--- src/rtl/add.sv ---
// ---------------------------------------------------------------------------
// add -- WIDTH-bit unsigned ripple-carry adder with a zero-latency
//        combinational result and a one-cycle registered copy.
//
// Configuration macro:
//   ADD_CARRY_IN_EN  adds a 1-bit carry-in port (cin) after num2; it feeds
//                    the stage-0 carry. Undefined: carry-in is constant 0.
//
// Ports:
//   clk      rising-edge clock, used by the registered outputs only
//   rst_n    asynchronous active-low reset, clears all registered outputs
//   en       capture enable for the registered outputs
//   num1     operand A (unsigned, WIDTH bits)
//   num2     operand B (unsigned, WIDTH bits)
//   cin      carry-in (only with ADD_CARRY_IN_EN)
//   out      combinational sum, (num1 + num2 [+ cin]) mod 2^WIDTH
//   cout     combinational carry-out (bit WIDTH of the full sum)
//   ovf      combinational two's-complement overflow flag
//   sum_q    registered out
//   cout_q   registered cout
//   ovf_q    registered ovf
//   valid_q  high the cycle after an enabled capture
//
// Parameter:
//   WIDTH    operand / sum width in bits, 1..32 (default 4)
// ---------------------------------------------------------------------------
module add #(
    parameter int WIDTH = 4
) (
    input  logic             clk,
    input  logic             rst_n,
    input  logic             en,
    input  logic [WIDTH-1:0] num1,
    input  logic [WIDTH-1:0] num2,
`ifdef ADD_CARRY_IN_EN
    input  logic             cin,
`endif
    output logic [WIDTH-1:0] out,
    output logic             cout,
    output logic             ovf,
    output logic [WIDTH-1:0] sum_q,
    output logic             cout_q,
    output logic             ovf_q,
    output logic             valid_q
);

    // carry[i] is the carry into stage i; carry[WIDTH] is the final carry-out.
    logic [WIDTH:0] carry;

`ifdef ADD_CARRY_IN_EN
    assign carry[0] = cin;
`else
    assign carry[0] = 1'b0;
`endif

    // Explicit ripple chain of full adders. Kept purely combinational so the
    // sum never depends on clk, rst_n or en and stays valid during reset.
    generate
        for (genvar gi = 0; gi < WIDTH; gi++) begin : g_fa
            logic prop;
            assign prop          = num1[gi] ^ num2[gi];
            assign out[gi]       = prop ^ carry[gi];
            assign carry[gi + 1] = (num1[gi] & num2[gi]) | (prop & carry[gi]);
        end
    endgenerate

    assign cout = carry[WIDTH];

    // Signed overflow: carry into the MSB differs from carry out of the MSB.
    // For WIDTH = 1 the "carry into the MSB" is the stage-0 carry-in.
    assign ovf = carry[WIDTH] ^ carry[WIDTH-1];

    // Registered copy. valid_q is a one-cycle strobe marking each capture;
    // the data registers hold their last captured value while en is low.
    always_ff @(posedge clk or negedge rst_n) begin
        if (!rst_n) begin
            sum_q   <= '0;
            cout_q  <= 1'b0;
            ovf_q   <= 1'b0;
            valid_q <= 1'b0;
        end else if (en) begin
            sum_q   <= out;
            cout_q  <= cout;
            ovf_q   <= ovf;
            valid_q <= 1'b1;
        end else begin
            valid_q <= 1'b0;
        end
    end

endmodule

--- config.mk ---
export PLATFORM = asap7
export DESIGN_NAME = add
export DESIGN_NICKNAME = d
export VERILOG_FILES = /design/src/rtl/add.sv
export SDC_FILE = /design/constraint.sdc
export NUM_CORES = 1
export LEC_CHECK = 0
export ABC_AREA = 1
export BUFFER_PORTS_ARGS = -buffer_cell BUFx2_ASAP7_75t_R
export CAP_MARGIN = 20
export CORE_AREA = 1 1 5.1 5.3
export CORNER = BC
export CTS_BUF_LIST = BUFx4_ASAP7_75t_R
export CTS_CLUSTER_SIZE = 16
export DETAILED_ROUTE_END_ITERATION = 8
export DIE_AREA = 0 0 6.1 6.3
export PLACE_DENSITY = 0.67
export SYNTH_ARGS = -nofsm -noshare
export SYNTH_HDL_FRONTEND = slang
export SYNTH_SLANG_ARGS = --single-unit
--- constraint.sdc ---
# times in ps, capacitances in fF
create_clock -name clk -period 322 [get_ports clk]
set_clock_uncertainty 20 [all_clocks]
set_input_delay 48.3 -clock clk [delete_from_list [all_inputs] [get_ports clk]]
set_output_delay 48.3 -clock clk [all_outputs]
set_load 5 [all_outputs]
==> metrics.log, run 1 <==
INFO  metric run_status = complete, no violations
INFO  metric timing_worst_slew_pin_value = around 47 ps
INFO  metric static-leakage-power = about 4.0 nW
INFO  metric grt_first_pass_wirelength = ~170 um
INFO  metric clk-insertion-delay-late = 33 ps
INFO  metric hold-worst-slack = roughly 1.9 ps
INFO  metric maxSlewViolCount = 0
INFO  metric io_pins = 24
INFO  metric nFillCells = a little over 100
INFO  metric drt-pass1-iter-count = 2
INFO  metric timing_worst_setup_path_type = primary input to output port
INFO  metric tmin_final = between 200 and 300 ps
INFO  metric worst-endpoint-required = 254 ps
INFO  metric area_growth = 51.0%
INFO  metric total_power_divided_by_cell_area = 13,400 nW/um^2
INFO  metric detailedPlacementHpwl = approximately 86 um
INFO  metric yosys.area.top_type = DFFASRHQNx1_ASAP7_75t_R
INFO  metric max_freq = approximately 3.6 GHz
INFO  metric placeableCoreArea = between 15 and 20 um^2
INFO  metric placed_insts = between 100 and 150
INFO  metric worst_setup_path_end_kind = output port
INFO  metric cts_resized = 0
INFO  metric setup-tns-final = 0 ps
INFO  metric syn-instance-count = 45
INFO  metric layout_common_cells = BUFx2_ASAP7_75t_R, INVx1_ASAP7_75t_R, DFFASRHQNx1_ASAP7_75t_R, TIEHIx1_ASAP7_75t_R, NOR2x1_ASAP7_75t_R
INFO  metric cp_data_arrival_time = ~210 ps
INFO  metric final-setup-viol-count = 0
INFO  metric drt-wirelength-per-cell = about 0.85 um
INFO  metric cts.path.max_buffers = 2
INFO  metric netlist_area = 6.04 um^2
INFO  metric cts-buffers-inserted = 3
INFO  metric final_antenna_diode_count = 0
INFO  metric floorplan.initialDensity = between 30 and 40%
INFO  metric rsz0062_at_grt = false
INFO  metric globalRouteOverflowTotal = 0
INFO  metric initialDrtViolationCount = 4
INFO  metric hold_class = primary input to async pin
INFO  metric floorplan.die.width = roughly 6.1 um
INFO  metric die_y = 6.30 um
INFO  metric cp_max_fo = 2
INFO  metric number_of_placement_rows = 15
INFO  metric cts.root.buffer_cell = BUFx4_ASAP7_75t_R
INFO  metric grt_start_max_net_pins = 14
INFO  metric cts_max_level = 1
INFO  metric report.power.total = around 0.12 mW
INFO  metric netlist-cell-type-count = 16
INFO  metric yosys.area.top_type_share = 44.0%
INFO  metric viasPerCell = approximately 3.9
INFO  metric worst_path_max_delay_cell = FAx1_ASAP7_75t_R
INFO  metric clkTransAtPathRegs = between 8 and 9 ps
INFO  metric synthesis.yosys.warnings = 1
INFO  metric port_buffers = 23
INFO  metric crit_chain = BUFx2 > AND2x2 > FAx1 > FAx1 > INVx2 > FAx1 > BUFx2
INFO  metric num_vias = about 420
INFO  metric synth_top_cells_by_area = DFFASRHQNx1_ASAP7_75t_R, FAx1_ASAP7_75t_R, NOR2x1_ASAP7_75t_R, INVx1_ASAP7_75t_R, AO21x1_ASAP7_75t_R
INFO  metric post_synth.cell_area_avg = 0.134 um^2
INFO  metric cap_violations = 0
INFO  metric tritoncts_clock_tree = built
INFO  metric hold_violations = 0
INFO  metric drt_wl_total = 91 um
INFO  metric ys_seq_area_share = 44.0%
INFO  metric cts.sinks = 7
INFO  metric gp_routability_congestion = about 0.48
INFO  metric min_period_over_period = between 80% and 90%
INFO  metric number_of_global_route_vias_before_repair = 418
INFO  metric groute.usage.overall = about 3.6%
INFO  metric cpPeakStageDelay = about 40 ps
INFO  metric layout.cells.most_common = BUFx2_ASAP7_75t_R
INFO  metric timing.slew.headroom = about 85%
INFO  metric synth-seq-cells = 7
INFO  metric setup.worst_path.start_class = primary input
INFO  metric detail-route-antenna-nets = 0
INFO  metric remaining_design_rule_violation_count = 0
INFO  metric die_footprint = around 38 um^2
INFO  metric max-vdd-ir-drop = approximately 2.7 mV
INFO  metric critical_path.most_common_cell = FAx1_ASAP7_75t_R
INFO  metric layout-drive-gt1-share = 46.8%
INFO  metric final_nets = 92
INFO  metric stdcell_count = ~110
where the power goes:
part | switching, mW | total, mW | internal (mW)
clock | 0.0111 | 0.0405 | 0.0294
combinational | 0.0292 | 0.0466 | 0.0174
sequential | 0.00277 | 0.0351 | 0.0323
sequential cells by signal, indices dropped and copies added (netlist names):
register / flops
cout_q: 1
ovf_q: 1
valid_q: 1
sum_q: 4
worst paths after layout:
kind	start	end	slack, ps	depth (start not counted)
min in group clk	en	valid_q$_DFF_PN0_	7	1
setup reg to reg	ovf_q$_DFFE_PN0P_	ovf_q$_DFFE_PN0P_	219	3
hold reg to reg	ovf_q$_DFFE_PN0P_	ovf_q$_DFFE_PN0P_	26	3
max in group asynchronous	rst_n	valid_q$_DFF_PN0_	270	2
setup / recovery	num1[0]	out[3]	46	7
hold / removal	rst_n	ovf_q$_DFFE_PN0P_	2	2
Yosys cell counts (all sizes together):
library cell	n
INV	15
DFFASRHQN	7
BUF	2
XNOR2	1
TIEHI	1
AOI21	1
AND2	1
NOR2	6
AO21	5
FA	3
NAND2	1
OAI21	2
what timing repair did:
item                      4_1_cts  5_1_grt
hold buffers                    1        0
setup buffers                   0        0
hold endpoints to repair        7        0
cell families (layout without fill, tap and decap cells):
| family | after synthesis | in the layout | synth area share, % |
|---|---|---|---|
| compound gates | 8 | 8 | 13.3 |
| fa+ha+maj | 3 | 3 | 10.1 |
| flops | 7 | 7 | 44.0 |
| xor+xnor | 1 | 1 | 2.90 |
| other cells | 1 | 7 | 0.725 |
| buf+inv | 17 | 43 | 16.4 |
| simple gates | 8 | 8 | 12.6 |
critical path: cells and delay by family:
kind	cells	cell delay (ps)
AND/OR/NAND/NOR	1	17
adder cells (fa/ha/maj)	3	88
buffers and inverters	3	54
through the flow:
| stage | setup WS (ps) | util, % | cell area, um^2 |
|---|---|---|---|
| 3_5_place_dp | 44.9 | 52.6 | 8.63 |
| 4_1_cts | 44.2 | 55.6 | 9.11 |
| 5_1_grt | 36.8 | 55.6 | 9.11 |
| 6_report | 45.7 | 55.6 | 9.11 |
| 3_3_place_gp | 49.0 | 52.6 | 8.63 |
| 2_1_floorplan | 40.2 | - | 6.30 |
metal layers:
layer | wire length, um | global-route usage, %
M2 | 30 | 6.88
M3 | 38 | 5.45
M4 | 14 | 2.52
M5 | 9 | 3.48
M6 | 0 | 0
M7 | 0 | 0
cell type report:
cell class | instances | area [um^2] | area share, %
sequential | 7 | 2.65 | 29.1
multi-input combinational | 20 | 2.35 | 25.8
timing repair buffer | 24 | 1.75 | 19.2
tap | 30 | 0.875 | 9.60
inverter | 15 | 0.773 | 8.48
clock buffer | 4 | 0.408 | 4.48
tie | 7 | 0.306 | 3.36
No activity file was read; power rests on OpenSTA's default activity.
==> run 2, diff against run 1 <==
--- a/config.mk
+++ b/config.mk
@@ -6,6 +6,7 @@
 export NUM_CORES = 1
 export LEC_CHECK = 0
 export ABC_AREA = 1
+export ABC_CLOCK_PERIOD_IN_PS = 322
 export BUFFER_PORTS_ARGS = -buffer_cell BUFx2_ASAP7_75t_R
 export CAP_MARGIN = 20
 export CORE_AREA = 1 1 5.1 5.3
==> constraint.sdc (replaced) <==
# times in ps, capacitances in fF
create_clock -name clk -period 322 [get_ports clk]
set_clock_uncertainty 20 [all_clocks]
set_input_delay 64.4 -clock clk [delete_from_list [all_inputs] [get_ports clk]]
set_output_delay 64.4 -clock clk [all_outputs]
set_load 5 [all_outputs]
==> metrics.log, run 2 (synthesized netlist as in run 1, its figures left out) <==
INFO  metric num_vias = 405 (-3.3%)
INFO  metric detailedPlacementHpwl = 88.5 um (+2.8%)
INFO  metric hold_violations = 0 (unchanged)
INFO  metric place_ws = 13.8 ps (-31.1 ps)
INFO  metric floorplan.die.width = 6.10 um (unchanged)
INFO  metric drt-pass1-iter-count = 2 (unchanged)
INFO  metric drt-wirelength-per-cell = 0.896 um (+5.4%)
INFO  metric tritoncts_clock_tree = built
INFO  metric worst_path_max_delay_cell = FAx1_ASAP7_75t_R
INFO  metric number_of_placement_rows = 15 (unchanged)
INFO  metric nFillCells = 111 (+7.8%)
INFO  metric final_nets = 91 (-1.1%)
INFO  metric report.power.total = 0.123 mW (+0.37%)
INFO  metric gp_routability_congestion = 0.482 (+0.86%)
INFO  metric setup.worst_path.start_class = primary input
INFO  metric tmin_final = 308 ps (+32.2 ps)
INFO  metric timing_worst_slew_pin_value = 48.4 ps (+1.32 ps)
INFO  metric final_critical_path_setup_slack = 13.5 ps (-32.2 ps)
INFO  metric io_pins = 24 (unchanged)
INFO  metric final-setup-viol-count = 0 (unchanged)
INFO  metric layout.cells.most_common = BUFx2_ASAP7_75t_R
INFO  metric r2r_end = ovf_q$_DFFE_PN0P_
INFO  metric finalInstanceArea = 9.04 um^2 (-0.80%)
INFO  metric multi_input_comb_area = 2.35 um^2 (unchanged)
INFO  metric regToRegSetupSlack = 219 ps (about the same)
INFO  metric largest_register_ffs = 4 (unchanged)
INFO  metric critical_path.most_common_cell = FAx1_ASAP7_75t_R
INFO  metric cts-buffers-inserted = 3 (unchanged)
INFO  metric placed_area = 8.63 um^2 (unchanged)
INFO  metric timing_worst_setup_path_type = primary input to output port
INFO  metric port_buffers = 23 (unchanged)
INFO  metric cap_violations = 0 (unchanged)
INFO  metric static-leakage-power = 3.97 nW (-1.1%)
INFO  metric final-seq-area = 2.65 um^2 (unchanged)
INFO  metric max_freq = 3.24 GHz (-10%)
INFO  metric cp_data_arrival_time = 224 ps (+16 ps)
INFO  metric die_footprint = 38.4 um^2 (unchanged)
INFO  metric hold_class = primary input to async pin
INFO  metric crit_chain = BUFx2 > AND2x2 > FAx1 > FAx1 > INVx2 > FAx1 > BUFx2
INFO  metric worst_r2r_startpoint = ovf_q$_DFFE_PN0P_
INFO  metric worst_setup_path_end_kind = output port
INFO  metric viasPerCell = 3.82 (-2.4%)
INFO  metric final_antenna_diode_count = 0 (unchanged)
INFO  metric area_growth = 49.8%
INFO  metric timing.slew.headroom = 84.9% (-0.41 points)
INFO  metric number_of_global_route_vias_before_repair = 432 (+3.3%)
INFO  metric min_period_over_period = 95.8% (+10 points)
INFO  metric layout_common_cells = BUFx2_ASAP7_75t_R, INVx1_ASAP7_75t_R, DFFASRHQNx1_ASAP7_75t_R, TIEHIx1_ASAP7_75t_R, NOR2x1_ASAP7_75t_R
INFO  metric placeableCoreArea = 16.4 um^2 (unchanged)
INFO  metric setup-tns-final = 0 ps (unchanged)
INFO  metric grt_start_max_net_pins = 14 (unchanged)
INFO  metric globalRouteOverflowTotal = 0 (unchanged)
INFO  metric worst-endpoint-required = 238 ps (-16 ps)
INFO  metric die_y = 6.30 um (unchanged)
INFO  metric number_of_buffers_added_to_fix_hold_violations_after_cts = 0 (-1)
INFO  metric maxSlewViolCount = 0 (unchanged)
INFO  metric rsz0062_at_grt = false
INFO  metric cts.sinks = 7 (unchanged)
INFO  metric run_status = complete, no violations
INFO  metric postCtsSetupBuffers = 0 (unchanged)
INFO  metric clkTransAtPathRegs = 9 ps (about the same)
INFO  metric layout.core_utilization = 55.1% (-0.44 points)
INFO  metric cts_resized = 0 (unchanged)
INFO  metric initialDrtViolationCount = 2 (-2)
INFO  metric layout-drive-gt1-share = 46.1% (-0.70 points)
INFO  metric total_power_divided_by_cell_area = 13,600 nW/um^2 (+1.2%)
INFO  metric remaining_design_rule_violation_count = 0 (unchanged)
INFO  metric cpPeakStageDelay = 40 ps (about the same)
INFO  metric detail-route-antenna-nets = 0 (unchanged)
INFO  metric worst_r2r_path_depth = 3 (unchanged)
INFO  metric cts_max_level = 1 (unchanged)
INFO  metric clk-insertion-delay-late = 34 ps (about the same)
INFO  metric groute.usage.overall = 3.90% (+0.29 points)
INFO  metric cts.root.buffer_cell = BUFx4_ASAP7_75t_R
INFO  metric largest-register = sum_q
INFO  metric floorplan.initialDensity = 36.8% (unchanged)
INFO  metric grt_first_pass_wirelength = 178 um (+5.3%)
INFO  metric drt_wl_total = 95 um (+4.4%)
INFO  metric max-vdd-ir-drop = 2.66 mV (about the same)
INFO  metric cp_max_fo = 2 (unchanged)
INFO  metric cts.path.max_buffers = 2 (unchanged)
==> run 2: worst max path at each step <==
stage / endpoint / slack [ps] / depth (start not counted) / start
floorplan: out[3] / 8 / 5 / num1[0]
global placement: out[3] / 16 / 7 / num1[0]
detailed placement: out[3] / 14 / 7 / num1[0]
CTS: out[3] / 13 / 7 / num1[0]
global route: out[3] / 6 / 7 / num1[0]
finish: out[3] / 14 / 7 / num1[0]
==> run 2: where the power goes <==
group          leakage [nW]  switching [mW]  internal (mW)
logic                  2.85          0.0291         0.0172
registers             0.819         0.00287         0.0323
clock network         0.304          0.0118         0.0294
==> run 2: area by class of cell <==
type	count	share of cell area, %
Sequential cell	7	29.4
Multi-Input combinational cell	20	26.0
Timing Repair Buffer	23	18.5
Tap cell	30	9.68
Inverter	15	8.55
Clock buffer	4	4.52
Tie cell	7	3.39
==> run 2: metrics by stage <==
stage	hold slack (ps)	std cells
3_3_place_gp	26.2	102
3_5_place_dp	26.3	102
5_1_grt	5.62	106
2_1_floorplan	27.5	51
4_1_cts	6.43	106
6_report	6.31	106
==> run 2: critical path: cells and delay by family <==
kind / cells / cell delay [ps]
and+or+nand+nor: 1 / 17
buffers and inverters: 3 / 54
adders and majority gates: 3 / 88
==> run 2: routing by layer <==
| metal | up-vias | wire length (um) | global-route usage [%] | share of wire, % |
|---|---|---|---|---|
| M7 | - | 0 | 0 | 0 |
| M6 | 0 | 0 | 0 | 0 |
| M5 | 0 | 11 | 4.46 | 12 |
| M4 | 15 | 16 | 2.64 | 17 |
| M3 | 31 | 39 | 6.43 | 41 |
| M2 | 187 | 27 | 6.13 | 28 |
| M1 | 172 | - | - | - |
==> run 3, diff against run 2 <==
==> constraint.sdc (replaced) <==
# times in ps, capacitances in fF
create_clock -name clk -period 322 [get_ports clk]
set_clock_uncertainty 20 [all_clocks]
set_input_delay 16.1 -clock clk [delete_from_list [all_inputs] [get_ports clk]]
set_output_delay 16.1 -clock clk [all_outputs]
set_load 5 [all_outputs]
==> metrics.log, run 3 (synthesized netlist as in run 1, its figures left out) <==
INFO  metric run_status = finished with violations
INFO  metric violated_checks = hold timing
INFO  metric placeableCoreArea = 16.4 um^2 (unchanged)
INFO  metric hold_violations = 1 (+1)
INFO  metric largest_register_ffs = 4 (unchanged)
INFO  metric cpPeakStageDelay = 40 ps (about the same)
INFO  metric max_freq = 4.45 GHz (+37%)
INFO  metric largest-register = sum_q
INFO  metric place_ws = 110 ps (+96.2 ps)
INFO  metric cp_data_arrival_time = 189 ps (-36 ps)
INFO  metric worst_setup_path_end_kind = output port
INFO  metric grt_start_max_net_pins = 13 (-1)
INFO  metric globalRouteOverflowTotal = 0 (unchanged)
INFO  metric cts.sinks = 7 (unchanged)
INFO  metric drt_wl_total = 115 um (+21%)
INFO  metric static-leakage-power = 4.68 nW (+18%)
INFO  metric cts_resized = 0 (unchanged)
INFO  metric finalInstanceArea = 10.2 um^2 (+13%)
INFO  metric layout-drive-gt1-share = 55.4% (+9.4 points)
INFO  metric setup.worst_path.start_class = primary input
INFO  metric drt-pass1-iter-count = 1 (-1)
INFO  metric timing.slew.headroom = 85.0% (+0.11 points)
INFO  metric num_vias = 530 (+31%)
INFO  metric initialDrtViolationCount = 0 (-2)
INFO  metric max-vdd-ir-drop = 2.91 mV (+9.7%)
INFO  metric floorplan.die.width = 6.10 um (unchanged)
INFO  metric crit_chain = BUFx2 > BUFx2 > AND2x2 > FAx1 > FAx1 > INVx2 > FAx1 > BUFx2
INFO  metric worst_r2r_startpoint = ovf_q$_DFFE_PN0P_
INFO  metric number_of_buffers_added_to_fix_hold_violations_after_cts = 16 (+16)
INFO  metric hold_path.startpoint = num1[2]
INFO  metric clkTransAtPathRegs = 9 ps (about the same)
INFO  metric rsz0062_at_grt = false
INFO  metric viasPerCell = 4.34 (+14%)
INFO  metric stdcell_count = 122 (+15%)
INFO  metric worst-endpoint-required = 286 ps (+48 ps)
INFO  metric tritoncts_clock_tree = built
INFO  metric layout.cells.most_common = BUFx2_ASAP7_75t_R
INFO  metric postCtsSetupBuffers = 0 (unchanged)
INFO  metric timing_worst_setup_path_type = primary input to output port
INFO  metric port_buffers = 23 (unchanged)
INFO  metric final_antenna_diode_count = 0 (unchanged)
INFO  metric drt-wirelength-per-cell = 0.943 um (+5.2%)
INFO  metric nFillCells = 97 (-13%)
INFO  metric cts-buffers-inserted = 3 (unchanged)
INFO  metric number_of_global_route_vias_before_repair = 529 (+22%)
INFO  metric hold-worst-slack = -0.543 ps (-6.85 ps)
INFO  metric die_y = 6.30 um (unchanged)
INFO  metric cts.path.max_buffers = 2 (unchanged)
INFO  metric remaining_design_rule_violation_count = 0 (unchanged)
INFO  metric regToRegSetupSlack = 205 ps (-14 ps)
INFO  metric detailedPlacementHpwl = 90.5 um (+2.3%)
INFO  metric maxSlewViolCount = 0 (unchanged)
INFO  metric min_period_over_period = 69.8% (-26 points)
INFO  metric number_of_placement_rows = 15 (unchanged)
INFO  metric grt_first_pass_wirelength = 210 um (+18%)
INFO  metric timing_worst_slew_pin_value = 48.0 ps (-0.362 ps)
INFO  metric report.power.total = 0.128 mW (+4.7%)
INFO  metric die_footprint = 38.4 um^2 (unchanged)
INFO  metric area_growth = 69.1%
INFO  metric cts_max_level = 1 (unchanged)
INFO  metric final-setup-viol-count = 0 (unchanged)
INFO  metric cap_violations = 0 (unchanged)
INFO  metric placed_area = 8.63 um^2 (unchanged)
INFO  metric total_power_divided_by_cell_area = 12,600 nW/um^2 (-7.3%)
INFO  metric io_pins = 24 (unchanged)
INFO  metric hold_class = primary input to flip-flop
INFO  metric setup-tns-final = 0 ps (unchanged)
INFO  metric tmin_final = 225 ps (-83.8 ps)
INFO  metric worst_path_max_delay_cell = FAx1_ASAP7_75t_R
INFO  metric layout.core_utilization = 62.2% (+7.1 points)
INFO  metric placed_insts = 102 (unchanged)
INFO  metric cp_max_fo = 2 (unchanged)
INFO  metric worst_hold_path.num_cells = 4
INFO  metric groute.usage.overall = 4.46% (+0.56 points)
INFO  metric final_nets = 107 (+18%)
INFO  metric gp_routability_congestion = 0.478 (-0.77%)
INFO  metric holdPathEnd = sum_q[2]$_DFFE_PN0P_
INFO  metric r2r_end = ovf_q$_DFFE_PN0P_
INFO  metric worst_r2r_path_depth = 4 (+1)
INFO  metric floorplan.initialDensity = 36.8% (unchanged)
INFO  metric final_critical_path_setup_slack = 97.3 ps (+83.8 ps)
INFO  metric detail-route-antenna-nets = 0 (unchanged)
INFO  metric layout_common_cells = BUFx2_ASAP7_75t_R, INVx1_ASAP7_75t_R, DFFASRHQNx1_ASAP7_75t_R, TIEHIx1_ASAP7_75t_R, NOR2x1_ASAP7_75t_R
INFO  metric clk-insertion-delay-late = 34 ps (about the same)
INFO  metric cts.root.buffer_cell = BUFx4_ASAP7_75t_R
run 3: cell types whose count changed in the layout (fill, tap and decap cells not counted):
cell / before / now
BUFx2_ASAP7_75t_R: 23 / 39
run 3: final cells by class:
| cell class | instances | area, um^2 | share of cell area (%) |
|---|---|---|---|
| timing repair buffer | 39 | 2.84 | 27.9 |
| sequential | 7 | 2.65 | 26.0 |
| multi-input combinational | 20 | 2.35 | 23.0 |
| tap | 30 | 0.875 | 8.57 |
| inverter | 15 | 0.773 | 7.57 |
| clock buffer | 4 | 0.408 | 4.00 |
| tie | 7 | 0.306 | 3.00 |
run 3: routing by layer:
metal | track usage, % | up-vias | wire length [um] | part of all wire (%)
M6 | 0 | 0 | 0 | 0
M5 | 3.81 | 0 | 10 | 8.7
M1 | - | 204 | - | -
M2 | 7.90 | 265 | 32 | 28
M4 | 2.64 | 18 | 18 | 16
M3 | 7.89 | 43 | 54 | 47
M7 | 0 | - | 0 | 0
run 3: how the worst max path moves through the flow:
stage             from              endpoint  slack [ps]
2_1_floorplan  num1[0]  sum_q[3]$_DFFE_PN0P_          85
3_3_place_gp   num1[0]                out[3]         111
3_5_place_dp   num1[0]                out[3]         110
4_1_cts        num1[0]                out[3]          97
5_1_grt        num1[0]                out[3]          90
6_report       num1[0]                out[3]          97
run 3: where the power goes:
| part | total, mW | switching, mW | internal, mW |
|---|---|---|---|
| registers | 0.0352 | 0.00287 | 0.0323 |
| clock network | 0.0410 | 0.0117 | 0.0294 |
| logic | 0.0521 | 0.0306 | 0.0215 |
| total | 0.128 | 0.0452 | 0.0832 |
run 3: worst max-delay path: cells and delay by family:
kind	cells	cell delay [ps]
simple gates	1	17
fa+ha+maj	3	88
buf+inv	4	67
